<file path="config.mk">
export PLATFORM = ihp-sg13g2
export DESIGN_NAME = noise_shaper
export DESIGN_NICKNAME = d
export VERILOG_FILES = /design/src/rtl/noise_shaper_pkg.sv /design/src/rtl/noise_shaper_leaky_stage.sv /design/src/rtl/noise_shaper.sv
export SDC_FILE = /design/constraint.sdc
export NUM_CORES = 1
export LEC_CHECK = 0
export BUFFER_PORTS_ARGS = -buffer_cell sg13g2_buf_2
export CORE_MARGIN = 22
export CORE_UTILIZATION = 40
export DETAILED_ROUTE_END_ITERATION = 10
export PLACE_DENSITY = 0.52
export SYNTH_ARGS = -nofsm -noshare
export SYNTH_HDL_FRONTEND = slang
export SYNTH_HIERARCHICAL = 1
export SYNTH_SLANG_ARGS = --single-unit
export TNS_END_PERCENT = 20
</file>
<file path="constraint.sdc">
create_clock -name clk -period 9.4 [get_ports clk]
set_input_delay 0.94 -clock clk [delete_from_list [all_inputs] [get_ports clk]]
set_output_delay 0.94 -clock clk [all_outputs]
set_load 0.01 [all_outputs]
</file>
<file path="src/rtl/noise_shaper_pkg.sv">
// Shared widths, mode/state encodings, stage shift constants and saturation
// for the noise_shaper filter bank.
package noise_pkg;

  localparam int NOISE_IN_W = 32;
  localparam int SAMPLE_W   = 24;
  localparam int ACC_W      = 32;

  // Leak (L) and gain (G) shifts for each leaky integrator stage.
  localparam int P0_LEAK     = 1;
  localparam int P0_GAIN     = 2;
  localparam int P1_LEAK     = 4;
  localparam int P1_GAIN     = 4;
  localparam int P2_LEAK     = 7;
  localparam int P2_GAIN     = 6;
  localparam int B_LEAK      = 6;
  localparam int B_GAIN      = 4;
  localparam int PINK_W_GAIN = 3;

  typedef enum logic [1:0] {
    MODE_WHITE = 2'b00,
    MODE_PINK  = 2'b01,
    MODE_BROWN = 2'b10,
    MODE_MUTE  = 2'b11
  } mode_e;

  typedef enum logic [2:0] {
    S_IDLE = 3'd0,
    S_ST0  = 3'd1,
    S_ST1  = 3'd2,
    S_ST2  = 3'd3,
    S_SUM  = 3'd4,
    S_HOLD = 3'd5
  } state_e;

  function automatic logic [SAMPLE_W-1:0] sat24(input logic signed [ACC_W-1:0] x);
    if (x > 32'sh007F_FFFF) begin
      return 24'h7F_FFFF;
    end else if (x < -32'sh0080_0000) begin
      return 24'h80_0000;
    end else begin
      return x[SAMPLE_W-1:0];
    end
  endfunction

endpackage

</file>
<file path="src/rtl/noise_shaper_leaky_stage.sv">
// Combinational leaky integrator step: acc - (acc >>> L) + (w >>> G),
// two's-complement wrap, arithmetic shifts.
module leaky_stage
  import noise_pkg::*;
#(
  parameter int L = 1,
  parameter int G = 2
) (
  input  logic signed [ACC_W-1:0] acc_i,
  input  logic signed [ACC_W-1:0] w_i,
  output logic signed [ACC_W-1:0] acc_o
);

  assign acc_o = acc_i - (acc_i >>> L) + (w_i >>> G);

endmodule

</file>
<file path="src/rtl/noise_shaper.sv">
// Shapes one LFSR white-noise word per sample tick into white/pink/brown/mute
// output via a multi-cycle leaky-integrator bank. Brown stage: NOISE_SHAPER_BROWN_EN.
module noise_shaper
  import noise_pkg::*;
(
  input  logic                  clk,
  input  logic                  reset,
  input  logic                  sample_tick,
  input  logic [NOISE_IN_W-1:0] noise_in,
  input  logic [1:0]            mode,
  input  logic                  out_ready,
  output logic [SAMPLE_W-1:0]   sample_out,
  output logic                  out_valid,
  output logic                  busy,
  output logic                  overrun
);

  // state | meaning
  // IDLE  | waiting for sample_tick; captures w and mode
  // ST0   | update pink stage p0
  // ST1   | update pink stage p1
  // ST2   | update pink stage p2 (and brown b)
  // SUM   | form sample_out for latched mode, raise out_valid
  // HOLD  | wait for out_ready handshake

  state_e                  state_q, state_d;
  mode_e                   mode_q, mode_d;
  logic signed [ACC_W-1:0] w_q, w_d;
  logic signed [ACC_W-1:0] p0_q, p0_d, p1_q, p1_d, p2_q, p2_d;
  logic signed [ACC_W-1:0] p0_nxt, p1_nxt, p2_nxt;
  logic signed [ACC_W-1:0] pink_sum;
  logic [SAMPLE_W-1:0]     sample_q, sample_d;
  logic                    valid_q, valid_d;
  logic                    overrun_q, overrun_d;

  leaky_stage #(.L(P0_LEAK), .G(P0_GAIN)) u_p0 (.acc_i(p0_q), .w_i(w_q), .acc_o(p0_nxt));
  leaky_stage #(.L(P1_LEAK), .G(P1_GAIN)) u_p1 (.acc_i(p1_q), .w_i(w_q), .acc_o(p1_nxt));
  leaky_stage #(.L(P2_LEAK), .G(P2_GAIN)) u_p2 (.acc_i(p2_q), .w_i(w_q), .acc_o(p2_nxt));

`ifdef NOISE_SHAPER_BROWN_EN
  logic signed [ACC_W-1:0] b_q, b_d, b_nxt;
  leaky_stage #(.L(B_LEAK), .G(B_GAIN)) u_b (.acc_i(b_q), .w_i(w_q), .acc_o(b_nxt));
`endif

  assign pink_sum = p0_q + p1_q + p2_q + (w_q >>> PINK_W_GAIN);

  always_comb begin
    state_d   = state_q;
    mode_d    = mode_q;
    w_d       = w_q;
    p0_d      = p0_q;
    p1_d      = p1_q;
    p2_d      = p2_q;
`ifdef NOISE_SHAPER_BROWN_EN
    b_d       = b_q;
`endif
    sample_d  = sample_q;
    valid_d   = valid_q;
    overrun_d = sample_tick && (state_q != S_IDLE);
    case (state_q)
      S_IDLE: begin
        if (sample_tick) begin
          w_d     = $signed(noise_in) >>> 8;
          mode_d  = mode_e'(mode);
          state_d = S_ST0;
        end
      end
      S_ST0: begin
        p0_d    = p0_nxt;
        state_d = S_ST1;
      end
      S_ST1: begin
        p1_d    = p1_nxt;
        state_d = S_ST2;
      end
      S_ST2: begin
        p2_d    = p2_nxt;
`ifdef NOISE_SHAPER_BROWN_EN
        b_d     = b_nxt;
`endif
        state_d = S_SUM;
      end
      S_SUM: begin
        case (mode_q)
          MODE_WHITE: sample_d = w_q[SAMPLE_W-1:0];
          MODE_PINK:  sample_d = sat24(pink_sum);
`ifdef NOISE_SHAPER_BROWN_EN
          MODE_BROWN: sample_d = sat24(b_q);
`else
          MODE_BROWN: sample_d = w_q[SAMPLE_W-1:0];
`endif
          MODE_MUTE:  sample_d = '0;
        endcase
        valid_d = 1'b1;
        state_d = S_HOLD;
      end
      S_HOLD: begin
        if (valid_q && out_ready) begin
          valid_d = 1'b0;
          state_d = S_IDLE;
        end
      end
      default: state_d = S_IDLE;
    endcase
  end

  always_ff @(posedge clk) begin
    if (reset) begin
      state_q   <= S_IDLE;
      mode_q    <= MODE_WHITE;
      w_q       <= '0;
      p0_q      <= '0;
      p1_q      <= '0;
      p2_q      <= '0;
`ifdef NOISE_SHAPER_BROWN_EN
      b_q       <= '0;
`endif
      sample_q  <= '0;
      valid_q   <= 1'b0;
      overrun_q <= 1'b0;
    end else begin
      state_q   <= state_d;
      mode_q    <= mode_d;
      w_q       <= w_d;
      p0_q      <= p0_d;
      p1_q      <= p1_d;
      p2_q      <= p2_d;
`ifdef NOISE_SHAPER_BROWN_EN
      b_q       <= b_d;
`endif
      sample_q  <= sample_d;
      valid_q   <= valid_d;
      overrun_q <= overrun_d;
    end
  end

  assign sample_out = sample_q;
  assign out_valid  = valid_q;
  assign busy       = (state_q != S_IDLE);
  assign overrun    = overrun_q;

endmodule

</file>
==> results.txt, run 1 <==
Counting the fill cells in the layout gives 7221. The sequential cell area fraction in the yosys report came out at 0.167. The max-fanout violation count is 1. The worst path arrival time is 4.79 ns.

The core footprint is 109000 um^2. The peak fanout along the critical path came out at 8. Clock-pin slew was measured on the worst setup and hold paths at 0.02 ns. The number of iterations in the first detailed-routing pass came out at 5. The net count reported at finish came out at 4093. The final hold violation count is 0. After detailed routing, the average wire length per cell comes to 24.4 um.

The worst clock skew is 0.0252 ns. The global-route usage over all layers came out at 0.0894. Gates resized during post-CTS repair numbered 0. The final reports fail on fanout limit. The count of nets left with antenna violations once routing finished came out at 0. For the pin with the worst max-slew slack, the measured transition is 0.735 ns.

The final cycle utilization of the critical path is 0.492. The hold buffer count at cts came out at 0. The total non-filler cell area in the finished layout is 46400 um^2.

The Yosys warning count came out at 6. The combined area of all synthesized cells came out at 44200 um^2. The accumulated negative setup slack is 0 ns. The cell area power density came out at 144 nW/um^2. The insertion delay to the later sink of the worst-skew pair is 0.31 ns.

The setup fix buffers added after clock tree synthesis came out at 0. After layout, the worst setup slack is 4.77 ns. The routed via count is 25500. The number of distinct library cells after synthesis came out at 45.

The remaining routing DRC violations is 0. In this run the mean area of a mapped cell was 11.4 um^2. The main combinational cell family by area after synthesis is simple AND/OR/NAND/NOR gates. The number of buffers created by CTS came out at 49. The worst path in the final design needs a cycle of 4.63 ns, including I/O delays and setup. The flow ran to the end, but the final reports show violations. The total die area is 142000 um^2. The top achievable clock speed is 216 MHz. The maximum number of pins on one net before global-route repair came out at 17.

The headroom to the max-slew limit is 0.707. Summing all placed instances gives a cell area of 44100 um^2. Setup repair after global routing left no endpoint under its margin.

The cell count after synthesis came out at 3883. At the end of the flow the core is filled with cells to 0.425. The synthesized design contains 151 register bits. The H-tree was split into 5 levels. 65 I/O pins were placed. Across the run, the number of max-cap violations was 0. The effective utilization at floorplan is 0.405. The initial antenna violation count was 0.

The detailed router finished its first iteration with 1365 violations. The number of placement rows came out at 87. The compound-gate portion of the synthesized area is 0.250.

The count of final max-slew check failures came to 0. The number of well taps came out at 0. The worst hold path class is reg -> reg. During placement, the flow inserted port buffers numbering 56.

The simple-gate share of the synthesized area came out at 0.317. Detailed placement finished with a half-perimeter wire length of 81.6 mm. The overall power after layout is 6.69 mW. The height of the die came out at 377 um. From synthesis to final layout, the design area changed by 4.92%. The total congestion overflow after global routing came out at 0. Setup violations remaining at the end of the flow were counted as 0. The die extent in x came out at 377 um. The aggregate routed wire length came out at 99.3 mm. Prior to clock tree synthesis, the placed netlist has a worst setup slack of 4.91 ns. The average via count per standard cell came out at 6.28.

The worst setup path is captured at a flip-flop. The wire length of the first global-routing pass is 156 mm. The worst setup path is of the reg -> reg kind. The fraction of synthesized area in multiplexers is 0.0165. The CTS tree is done. In the layout the commonest cells are 544 x sg13g2_nand2_1, 393 x sg13g2_a21oi_1, 368 x sg13g2_o21ai_1, 353 x sg13g2_xnor2_1, 315 x sg13g2_buf_1. The required time reported for the critical path endpoint came out at 9.56 ns. The area share of xor/xnor cells in the synthesized design came out at 0.139. The ratio of cells with drive above 1 in the final layout is 0.0401.

The placer congestion estimate is 0.528. The tree is rooted in a sg13g2_buf_16. The number of global-route vias before repair is 24700. The worst setup path is launched from a flip-flop. The buffer depth of the longest clock path came out at 3. The commonest register cell after synthesis is sg13g2_dfrbpq_1. The static leakage came out at 4060 nW. The worst IR drop on VDD came out at 0.00923 V.

The library cell used most frequently in the layout, excluding fill and tap cells, is sg13g2_nand2_1. The number of antenna repair diodes is 0. The number of sinks handled by clock tree synthesis came out at 151.
==> cell type report <==
cell class	instances	area, um^2	area share
Timing Repair Buffer	371	2790	0.0602
Inverter	157	864	0.0186
Multi-Input combinational cell	3174	32000	0.689
Sequential cell	151	7400	0.159
Clock buffer	49	2220	0.0479
Clock inverter	9	49.0	0.00106
Tie cell	151	1100	0.0236
==> state kept, by name (all words and copies together) (netlist names) <==
| register | flops |
|---|---|
| out_valid | 1 |
| p0_q | 32 |
| mode_q | 2 |
| state_q | 3 |
| p1_q | 32 |
| sample_out | 24 |
| w_q | 24 |
| overrun | 1 |
| p2_q | 32 |
==> final timing paths <==
| check | slack (ns) | endpoint | from | cells past startpoint |
|---|---|---|---|---|
| hold reg to reg | 0.30 | w_q[0] | w_q[0] | 2 |
| hold / removal | 0.30 | w_q[0] | w_q[0] | 2 |
| setup reg to reg | 4.77 | sample_out[3] | w_q[10] | 19 |
| setup / recovery | 4.77 | sample_out[3] | w_q[10] | 19 |
==> layer usage <==
layer	global-route usage	wire length, um	up-vias
Metal3	0.141	42900	434
Metal2	0.225	53700	11600
Metal5	0	45	-
Metal4	0	2580	13
Metal1	-	-	13500
==> power by group <==
part	internal (mW)	total, mW	switching [mW]
Combinational	1.82	4.45	2.63
Clock	0.757	1.05	0.290
Sequential	1.05	1.19	0.140
Total	3.63	6.69	3.06
==> worst max-delay path, cell delays in order, from the launching register on <==
cell	delay [ns]
sg13g2_dfrbpq_1	0.26
sg13g2_buf_1	0.19
sg13g2_o21ai_1	0.16
sg13g2_and3_1	0.11
sg13g2_nor3_1	0.43
sg13g2_a21oi_1	0.25
sg13g2_a221oi_1	0.29
sg13g2_or3_1	0.18
sg13g2_a221oi_1	0.14
sg13g2_a221oi_1	0.42
sg13g2_nand4_1	0.40
sg13g2_a21oi_1	0.18
sg13g2_mux2_1	0.20
sg13g2_or4_1	0.20
sg13g2_o21ai_1	0.11
sg13g2_buf_1	0.22
sg13g2_buf_1	0.21
sg13g2_buf_1	0.24
sg13g2_a22oi_1	0.15
sg13g2_a221oi_1	0.15
==> Yosys cell counts, types with 2 or more instances <==
| library cell | instances | area, um^2 |
|---|---|---|
| sg13g2_mux2_2 | 2 | 39.9 |
| sg13g2_or4_1 | 13 | 189 |
| sg13g2_and2_1 | 96 | 871 |
| sg13g2_buf_8 | 35 | 826 |
| sg13g2_xnor2_1 | 353 | 5120 |
| sg13g2_nand2_1 | 544 | 3950 |
| sg13g2_xor2_1 | 72 | 1050 |
| sg13g2_or3_1 | 37 | 470 |
| sg13g2_a21o_1 | 97 | 1230 |
| sg13g2_nor3_1 | 87 | 789 |
| sg13g2_nor2_1 | 278 | 2020 |
| sg13g2_inv_2 | 5 | 36.3 |
| sg13g2_nand3b_1 | 21 | 267 |
| sg13g2_mux2_1 | 38 | 689 |
| sg13g2_and4_1 | 9 | 131 |
| sg13g2_buf_2 | 82 | 744 |
| sg13g2_nand3_1 | 101 | 916 |
| sg13g2_buf_4 | 28 | 406 |
| sg13g2_nor2_2 | 7 | 76.2 |
| sg13g2_nand2_2 | 5 | 54.4 |
| sg13g2_nor4_2 | 6 | 131 |
| sg13g2_and4_2 | 2 | 32.7 |
| sg13g2_nand4_1 | 33 | 359 |
| sg13g2_or3_2 | 3 | 43.5 |
| sg13g2_a221oi_1 | 112 | 1630 |
| sg13g2_or2_2 | 4 | 43.5 |
| sg13g2_nand2b_2 | 2 | 29.0 |
| sg13g2_or2_1 | 79 | 717 |
| sg13g2_buf_1 | 251 | 1820 |
| sg13g2_a21oi_2 | 14 | 203 |
| sg13g2_and3_1 | 44 | 559 |
| sg13g2_o21ai_1 | 368 | 3340 |
| sg13g2_nor4_1 | 26 | 283 |
| sg13g2_a22oi_1 | 100 | 1080 |
| sg13g2_dfrbpq_1 | 151 | 7400 |
| sg13g2_inv_1 | 152 | 827 |
| sg13g2_nand2b_1 | 114 | 1030 |
| sg13g2_a21oi_1 | 393 | 3570 |
| sg13g2_nor2b_1 | 106 | 962 |
| sg13g2_buf_16 | 4 | 181 |
| sg13g2_nor3_2 | 4 | 65.3 |
| sg13g2_a21o_2 | 2 | 29.0 |
==> metrics by stage <==
| step | instances | hold slack, ns |
|---|---|---|
| floorplan | 4033 | 0.278 |
| global placement | 4004 | 0.291 |
| detailed placement | 4004 | 0.293 |
| CTS | 4062 | 0.300 |
| global route | 4062 | 0.314 |
| finish | 4062 | 0.303 |
==> logic make-up (layout without fill, tap and decap cells) <==
logic type             Yosys count  in the layout
AND/OR/NAND/NOR               1623           1623
AO/OA/AOI/OAI                 1086           1086
XOR/XNOR                       425            425
multiplexers                    40             40
other                            1            151
flip-flops                     151            151
buffers and inverters          557            586
No activity file was read; power rests on OpenSTA's default activity.
==> run 2, diff against run 1 <==
==> constraint.sdc (replaced) <==
create_clock -name clk -period 4.4 [get_ports clk]
set_input_delay 0.44 -clock clk [delete_from_list [all_inputs] [get_ports clk]]
set_output_delay 0.44 -clock clk [all_outputs]
set_load 0.01 [all_outputs]
==> run 2 against run 1 <==
The run still ends with fanout limit unresolved. Critical endpoint is now sample_out[4]. Register-to-register slack got worse by 4.3 ns. Combinational power rose by 110%. Highest routed layer unchanged. Critical path depth is 1 higher. Non-clock buffer count rose by 12. Total power up 110%.
==> results.txt, run 2 (synthesized netlist as in run 1, its figures left out) <==
Status: complete, but fails checks (unchanged). Violated checks: fanout limit (unchanged). The quantity of gates resized following cts is 0 (unchanged). The maximum number of pins on one net before global-route repair is 17 (unchanged). The worst IR drop on VDD is 0.00711 V (was 0.00923 V). The starting DRC count in detailed routing was 1129 (was 1365).

The placed standard-cell area came out at 44200 um^2 (was 44100 um^2). The CTS H-tree depth came to 5 (unchanged). The effective utilization at floorplan is 0.405 (unchanged). The post-route core utilization is 0.426 (was 0.425). The final hold violation count came to 0 (unchanged). The headroom to the max-slew limit came to 0.762 (was 0.707). The setup fix buffers added after clock tree synthesis is 0 (unchanged). The peak fanout along the critical path is 8 (unchanged). The kind of launch point of the worst setup path is a flip-flop (unchanged). The height of the die is 377 um (unchanged). The number of sinks handled by clock tree synthesis is 151 (unchanged). The worst path arrival time came out at 4.08 ns (was 4.79 ns). The overall power after layout came out at 14.3 mW (was 6.69 mW).

The max-fanout violation count is 1 (unchanged). The average via count per standard cell is 6.23 (was 6.28). The count of pins on the block boundary was 65 (unchanged). The total area of sequential cells came out at 7400 um^2 (unchanged). The initial antenna violation count is 1 (was 0). The net count reported at finish came out at 4105 (was 4093). The number of fillers in the final layout was 7263 (was 7221). The wire length per cell came out at 24.3 um (was 24.4 um). The routed via count came to 25400 (was 25500). The number of buffers created by CTS came out at 49 (unchanged). The die extent in x came out at 377 um (unchanged). The cell area power density is 307 nW/um^2 (was 144 nW/um^2). The worst hold path class is in -> reg (was reg -> reg).

The insertion delay to the later sink of the worst-skew pair came out at 0.32 ns (was 0.31 ns). The placer congestion estimate came out at 0.539 (was 0.528). The area added between synthesis and finish is 5.11% (was 4.92%).

The launch point of the worst path was p1_q[7] (was w_q[10]). The final critical-path required period is 3.92 ns (was 4.63 ns). The number of well taps is 0 (unchanged). The number of maximum-capacitance violations came out at 0 (unchanged). The static leakage was 4040 nW (was 4060 nW).

The buffer depth of the longest clock path came out at 3 (unchanged). The number of global-route vias before repair is 24600 (was 24700). The number of antenna repair diodes is 0 (unchanged).

The remaining routing DRC violations came to 0 (unchanged). The top achievable clock speed was 255 MHz (was 216 MHz). The global-route usage over all layers is 0.0895 (was 0.0894). The hold buffer count at cts was 0 (unchanged). The CTS tree is done (unchanged). The start-to-end type of the worst setup path is reg -> reg (unchanged). The number of placement rows is 87 (unchanged). The antenna violation net count after detailed routing came out at 0 (unchanged).

The wire length of the first global-routing pass came to 156 mm (about the same). The worst clock skew is 0.0293 ns (was 0.0252 ns). The number of port buffers came out at 56 (unchanged). The total routed wire length on the Metal2 layer came out at 53.4 mm (was 53.7 mm). The area occupied by multi-input gates is 32000 um^2 (unchanged). The total non-filler cell area in the finished layout is 46500 um^2 (was 46400 um^2). The slew of the pin with the lowest slew margin came out at 0.596 ns (was 0.735 ns). The core footprint is 109000 um^2 (unchanged).

Commonest cells after routing, fill and taps aside: 544 x sg13g2_nand2_1, 393 x sg13g2_a21oi_1, 368 x sg13g2_o21ai_1, 353 x sg13g2_xnor2_1, 327 x sg13g2_buf_1 (was 544 x sg13g2_nand2_1, 393 x sg13g2_a21oi_1, 368 x sg13g2_o21ai_1, 353 x sg13g2_xnor2_1, 315 x sg13g2_buf_1). The final cycle utilization of the critical path came out at 0.891 (was 0.492). The clock-pin transition on the worst setup and hold timing paths was 0.02 ns (about the same). The ratio of cells with drive above 1 in the final layout is 0.0400 (was 0.0401). The wire length on Metal3 came out at 43.2 mm (was 42.9 mm). Unrepaired setup endpoints after global routing: false (unchanged).

The wire length on Metal4 came out at 2.58 mm (about the same). Registers with the most flip-flops: p0_q: 32 flops, p1_q: 32 flops, p2_q: 32 flops (unchanged). The required time reported for the critical path endpoint is 4.56 ns (was 9.56 ns). The count of final max-slew check failures came to 0 (unchanged).

The accumulated negative setup slack came to 0 ns (unchanged). The aggregate routed wire length is 99.1 mm (was 99.3 mm). The final number of setup-violating endpoints is 0 (unchanged).

The post-DP HPWL was 82.1 mm (was 81.6 mm). The total die area came out at 142000 um^2 (unchanged). The number of iterations in the first detailed-routing pass is 5 (unchanged).

The total congestion overflow after global routing came out at 0 (unchanged). The category of the worst setup path capture point is a flip-flop (unchanged). The worst reg2reg path startpoint is p1_q[7] (was w_q[10]).

The clock root buffer master is sg13g2_buf_16 (unchanged). The most common cell after layout, fill and taps aside is sg13g2_nand2_1 (unchanged). The launch instance of the worst min-delay path is noise_in[12] (was w_q[0]).
## run 2: cell count changes in the layout (fill, tap and decap cells not counted)
| cell | previous run | this run |
|---|---|---|
| sg13g2_buf_1 | 315 | 327 |
## run 2: power breakdown
part	switching [mW]	total [mW]	internal [mW]
registers	0.323	2.56	2.24
clock network	0.623	2.24	1.62
logic	5.58	9.48	3.90
## run 2: layout make-up
class,instances,area share
sequential,151,0.159
tie,151,0.0236
multi-input combinational,3174,0.688
timing repair buffer,383,0.0620
clock inverter,9,0.00105
clock buffer,49,0.0478
inverter,157,0.0186
## run 2: worst paths after layout
kind / end / slack [ns] / depth (start not counted)
max: sample_out[4] / 0.48 / 20
min: w_q[4] / 0.30 / 3
max reg2reg: sample_out[4] / 0.48 / 20
min reg2reg: w_q[0] / 0.30 / 2
## run 2: per-stage QoR
stage	worst slack [ns]	cells	hold WS, ns
4_1_cts	0.523	4074	0.241
3_5_place_dp	0.505	4016	0.295
2_1_floorplan	1.06	4033	0.278
5_1_grt	0.218	4074	0.184
6_report	0.480	4074	0.296
3_3_place_gp	0.508	4016	0.295
## run 2: critical path: stages (launching register included)
cell,delay [ns]
sg13g2_dfrbpq_1,0.32
sg13g2_buf_1,0.20
sg13g2_o21ai_1,0.14
sg13g2_and3_1,0.11
sg13g2_nor3_1,0.19
sg13g2_buf_1,0.19
sg13g2_o21ai_1,0.08
sg13g2_a221oi_1,0.29
sg13g2_or3_1,0.18
sg13g2_a221oi_1,0.13
sg13g2_a221oi_1,0.34
sg13g2_nand4_1,0.21
sg13g2_buf_1,0.16
sg13g2_a21oi_1,0.11
sg13g2_mux2_1,0.19
sg13g2_or4_1,0.21
sg13g2_o21ai_1,0.06
sg13g2_buf_1,0.21
sg13g2_buf_1,0.23
sg13g2_a22oi_1,0.10
sg13g2_a221oi_1,0.15
## run 2: per-layer routing
metal | GRT usage | vias up | part of all wire
Metal2 | 0.221 | 11500 | 0.54
Metal4 | 0.00101 | 2 | 0.026
Metal3 | 0.143 | 399 | 0.44
Metal5 | 0 | - | 0.00022
Metal1 | - | 13500 | -
==> run 3, diff against run 2 <==
--- a/config.mk
+++ b/config.mk
@@ -6,10 +6,12 @@
 export NUM_CORES = 1
 export LEC_CHECK = 0
 export BUFFER_PORTS_ARGS = -buffer_cell sg13g2_buf_2
+export CELL_PAD_IN_SITES_DETAIL_PLACEMENT = 1
+export CELL_PAD_IN_SITES_GLOBAL_PLACEMENT = 1
 export CORE_MARGIN = 22
 export CORE_UTILIZATION = 40
 export DETAILED_ROUTE_END_ITERATION = 10
-export PLACE_DENSITY = 0.52
+export PLACE_DENSITY = 0.66
 export SYNTH_ARGS = -nofsm -noshare
 export SYNTH_HDL_FRONTEND = slang
 export SYNTH_HIERARCHICAL = 1
==> run 3 against run 2 <==
The run still ends with fanout limit unresolved. Sequential share of layout area barely moved. Register-to-register slack got worse by 0.11 ns. Core utilization about the same. Global-route usage rose by 0.63 points. Worst hold slack gained 0.0035 ns. Critical path type unchanged. Clock power about the same.
==> results.txt, run 3 (synthesized netlist as in run 1, its figures left out) <==
The average via count per standard cell came to 6.29 (was 6.23). The net count reported at finish is 4105 (unchanged). Registers with the most flip-flops: p0_q: 32 flops, p1_q: 32 flops, p2_q: 32 flops (unchanged). The headroom to the max-slew limit came out at 0.801 (was 0.762).

The final cycle utilization of the critical path came out at 0.917 (was 0.891). The slack of the worst reg-to-reg path came out at 0.37 ns (was 0.48 ns). The number of global-route vias before repair came out at 26100 (was 24600). The area added between synthesis and finish came out at 5.13% (was 5.11%). The accumulated negative setup slack came to 0 ns (unchanged). The final number of setup-violating endpoints came to 0 (unchanged). Commonest cells after routing, fill and taps aside: 544 x sg13g2_nand2_1, 393 x sg13g2_a21oi_1, 368 x sg13g2_o21ai_1, 353 x sg13g2_xnor2_1, 324 x sg13g2_buf_1 (was 544 x sg13g2_nand2_1, 393 x sg13g2_a21oi_1, 368 x sg13g2_o21ai_1, 353 x sg13g2_xnor2_1, 327 x sg13g2_buf_1). The effective utilization at floorplan is 0.405 (unchanged).

The wire length per cell was 26.2 um (was 24.3 um). The total congestion overflow after global routing was 0 (unchanged). The path depth of the worst reg2reg path was 19 (was 20). The height of the die came out at 377 um (unchanged). The final setup slack of the worst path is 0.367 ns (was 0.480 ns). The starting DRC count in detailed routing is 1204 (was 1129). The clock-pin transition on the worst setup and hold timing paths came out at 0.02 ns (about the same). The depth of the worst hold-timing path is 3 (unchanged). The setup fix buffers added after clock tree synthesis is 0 (unchanged). The aggregate routed wire length came out at 107 mm (was 99.1 mm).

The routed via count came out at 25600 (was 25400). The insertion delay to the later sink of the worst-skew pair came out at 0.32 ns (about the same). The buffer depth of the longest clock path is 3 (unchanged). The post-DP HPWL came out at 88.3 mm (was 82.1 mm).

The category of the worst setup path capture point is a flip-flop (unchanged). The die extent in x is 377 um (unchanged). The slowest cell on the critical path is sg13g2_nand4_1 (was sg13g2_a221oi_1). The wire length of the first global-routing pass came to 167 mm (was 156 mm). The placed standard-cell area came out at 44200 um^2 (about the same). The worst IR drop on VDD is 0.00979 V (was 0.00711 V).

Violated checks: fanout limit (unchanged). The slew of the pin with the lowest slew margin was 0.500 ns (was 0.596 ns). The kind of launch point of the worst setup path is a flip-flop (unchanged). The most frequent cell on the critical path was sg13g2_a221oi_1 (was sg13g2_buf_1).

The cell area power density is 311 nW/um^2 (was 307 nW/um^2). The static leakage came out at 3680 nW (was 4040 nW). The worst-case setup slack after placement is 0.462 ns (was 0.505 ns). The worst reg2reg path startpoint was p1_q[8] (was p1_q[7]). The peak fanout along the critical path came out at 8 (unchanged). The number of fillers in the final layout is 8486 (was 7263). The CTS tree was done (unchanged). The placer congestion estimate is 0.520 (was 0.539).

The start-to-end type of the worst setup path is reg -> reg (unchanged). The quantity of gates resized following cts is 0 (unchanged). The count of pins on the block boundary came out at 65 (unchanged). Critical path cell sequence: buf_1 -> and2_1 -> a221oi_1 -> nor3_1 -> buf_1 -> o21ai_1 -> a221oi_1 -> or3_1 -> a221oi_1 -> a221oi_1 -> nand4_1 -> a21oi_1 -> mux2_1 -> or4_1 -> o21ai_1 -> buf_2 -> buf_1 -> a22oi_1 -> a221oi_1 (was buf_1 -> o21ai_1 -> and3_1 -> nor3_1 -> buf_1 -> o21ai_1 -> a221oi_1 -> or3_1 -> a221oi_1 -> a221oi_1 -> nand4_1 -> buf_1 -> a21oi_1 -> mux2_1 -> or4_1 -> o21ai_1 -> buf_1 -> buf_1 -> a22oi_1 -> a221oi_1). The number of antenna repair diodes came out at 0 (unchanged). The final hold violation count is 0 (unchanged). The maximum number of pins on one net before global-route repair is 17 (unchanged).

The number of buffers created by CTS came out at 49 (unchanged). The top achievable clock speed came to 248 MHz (was 255 MHz). The number of well taps is 0 (unchanged). The antenna violation net count after detailed routing was 0 (unchanged). The total routed wire length on the Metal2 layer came out at 59.0 mm (was 53.4 mm). The hold buffer count at cts was 0 (unchanged). The worst hold slack came out at 0.300 ns (was 0.296 ns). The number of port buffers came out at 56 (unchanged). The launch instance of the worst min-delay path was noise_in[31] (was noise_in[12]). The core footprint came out at 109000 um^2 (unchanged). The final critical-path required period came to 4.03 ns (was 3.92 ns). The most common cell after layout, fill and taps aside was sg13g2_nand2_1 (unchanged).

The remaining routing DRC violations came out at 0 (unchanged). The number of placement rows is 87 (unchanged). The max-fanout violation count was 1 (unchanged). The CTS H-tree depth was 5 (unchanged).

The number of maximum-capacitance violations is 0 (unchanged). The clock root buffer master is sg13g2_buf_16 (unchanged). The number of sinks handled by clock tree synthesis is 151 (unchanged).

The initial antenna violation count came out at 0 (was 1). The worst clock skew came out at 0.0229 ns (was 0.0293 ns). The worst path arrival time came out at 4.18 ns (was 4.08 ns). The count of final max-slew check failures is 0 (unchanged). The worst hold path class was in -> reg (unchanged). The ratio of cells with drive above 1 in the final layout came out at 0.0407 (was 0.0400). The total non-filler cell area in the finished layout came out at 46500 um^2 (about the same). The total die area is 142000 um^2 (unchanged). The wire length on Metal3 is 45.4 mm (was 43.2 mm). The wire length on Metal4 is 2.15 mm (was 2.58 mm).

The global-route usage over all layers was 0.0958 (was 0.0895). The launch point of the worst path is p1_q[8] (was p1_q[7]). The number of iterations in the first detailed-routing pass came out at 5 (unchanged). Unrepaired setup endpoints after global routing: false (unchanged). The required time reported for the critical path endpoint came to 4.54 ns (was 4.56 ns). The delay of the slowest cell on the worst path is 0.39 ns (was 0.34 ns).

Status: complete, but fails checks (unchanged).
## run 3: metal layers
metal   vias to the layer above  share of wire  GRT usage
Metal1                    13500              -          -
Metal2                    11800           0.55      0.242
Metal3                      288           0.43      0.149
Metal4                        0          0.020   0.000802
Metal5                        -              0          0
## run 3: power breakdown
group          switching, mW  internal [mW]
Sequential             0.307           2.24
Combinational           5.77           3.90
Clock                  0.625           1.62
## run 3: final cells by class
cell class / instances / area [um^2] / share of cell area
Clock inverter: 9 / 49.0 / 0.00105
Timing Repair Buffer: 383 / 2890 / 0.0621
Clock buffer: 49 / 2220 / 0.0478
Tie cell: 151 / 1100 / 0.0236
Sequential cell: 151 / 7400 / 0.159
Inverter: 157 / 864 / 0.0186
Multi-Input combinational cell: 3174 / 32000 / 0.688
## run 3: path summary, 6_finish.rpt
kind / endpoint
setup reg to reg: sample_out[6]
hold / removal: w_q[23]
setup / recovery: sample_out[6]
hold reg to reg: sample_out[10]
## run 3: per-stage QoR
stage / utilization / instances / power, mW
after floorplan: - / 4033 / 10.5
after global placement: 0.405 / 4016 / 12.0
after detailed placement: 0.405 / 4016 / 12.2
after CTS: 0.426 / 4074 / 14.5
after global routing: 0.426 / 4074 / 15.7
final: 0.426 / 4074 / 14.5
## run 3: worst max-delay path: cells and delay by family (launching register included)
| family | cells | cell delay [ns] |
|---|---|---|
| and+or+nand+nor | 5 | 1.09 |
| buffers and inverters | 4 | 0.82 |
| AOI/OAI and AO/OA | 9 | 1.54 |
| muxes | 1 | 0.20 |
| DFF | 1 | 0.24 |
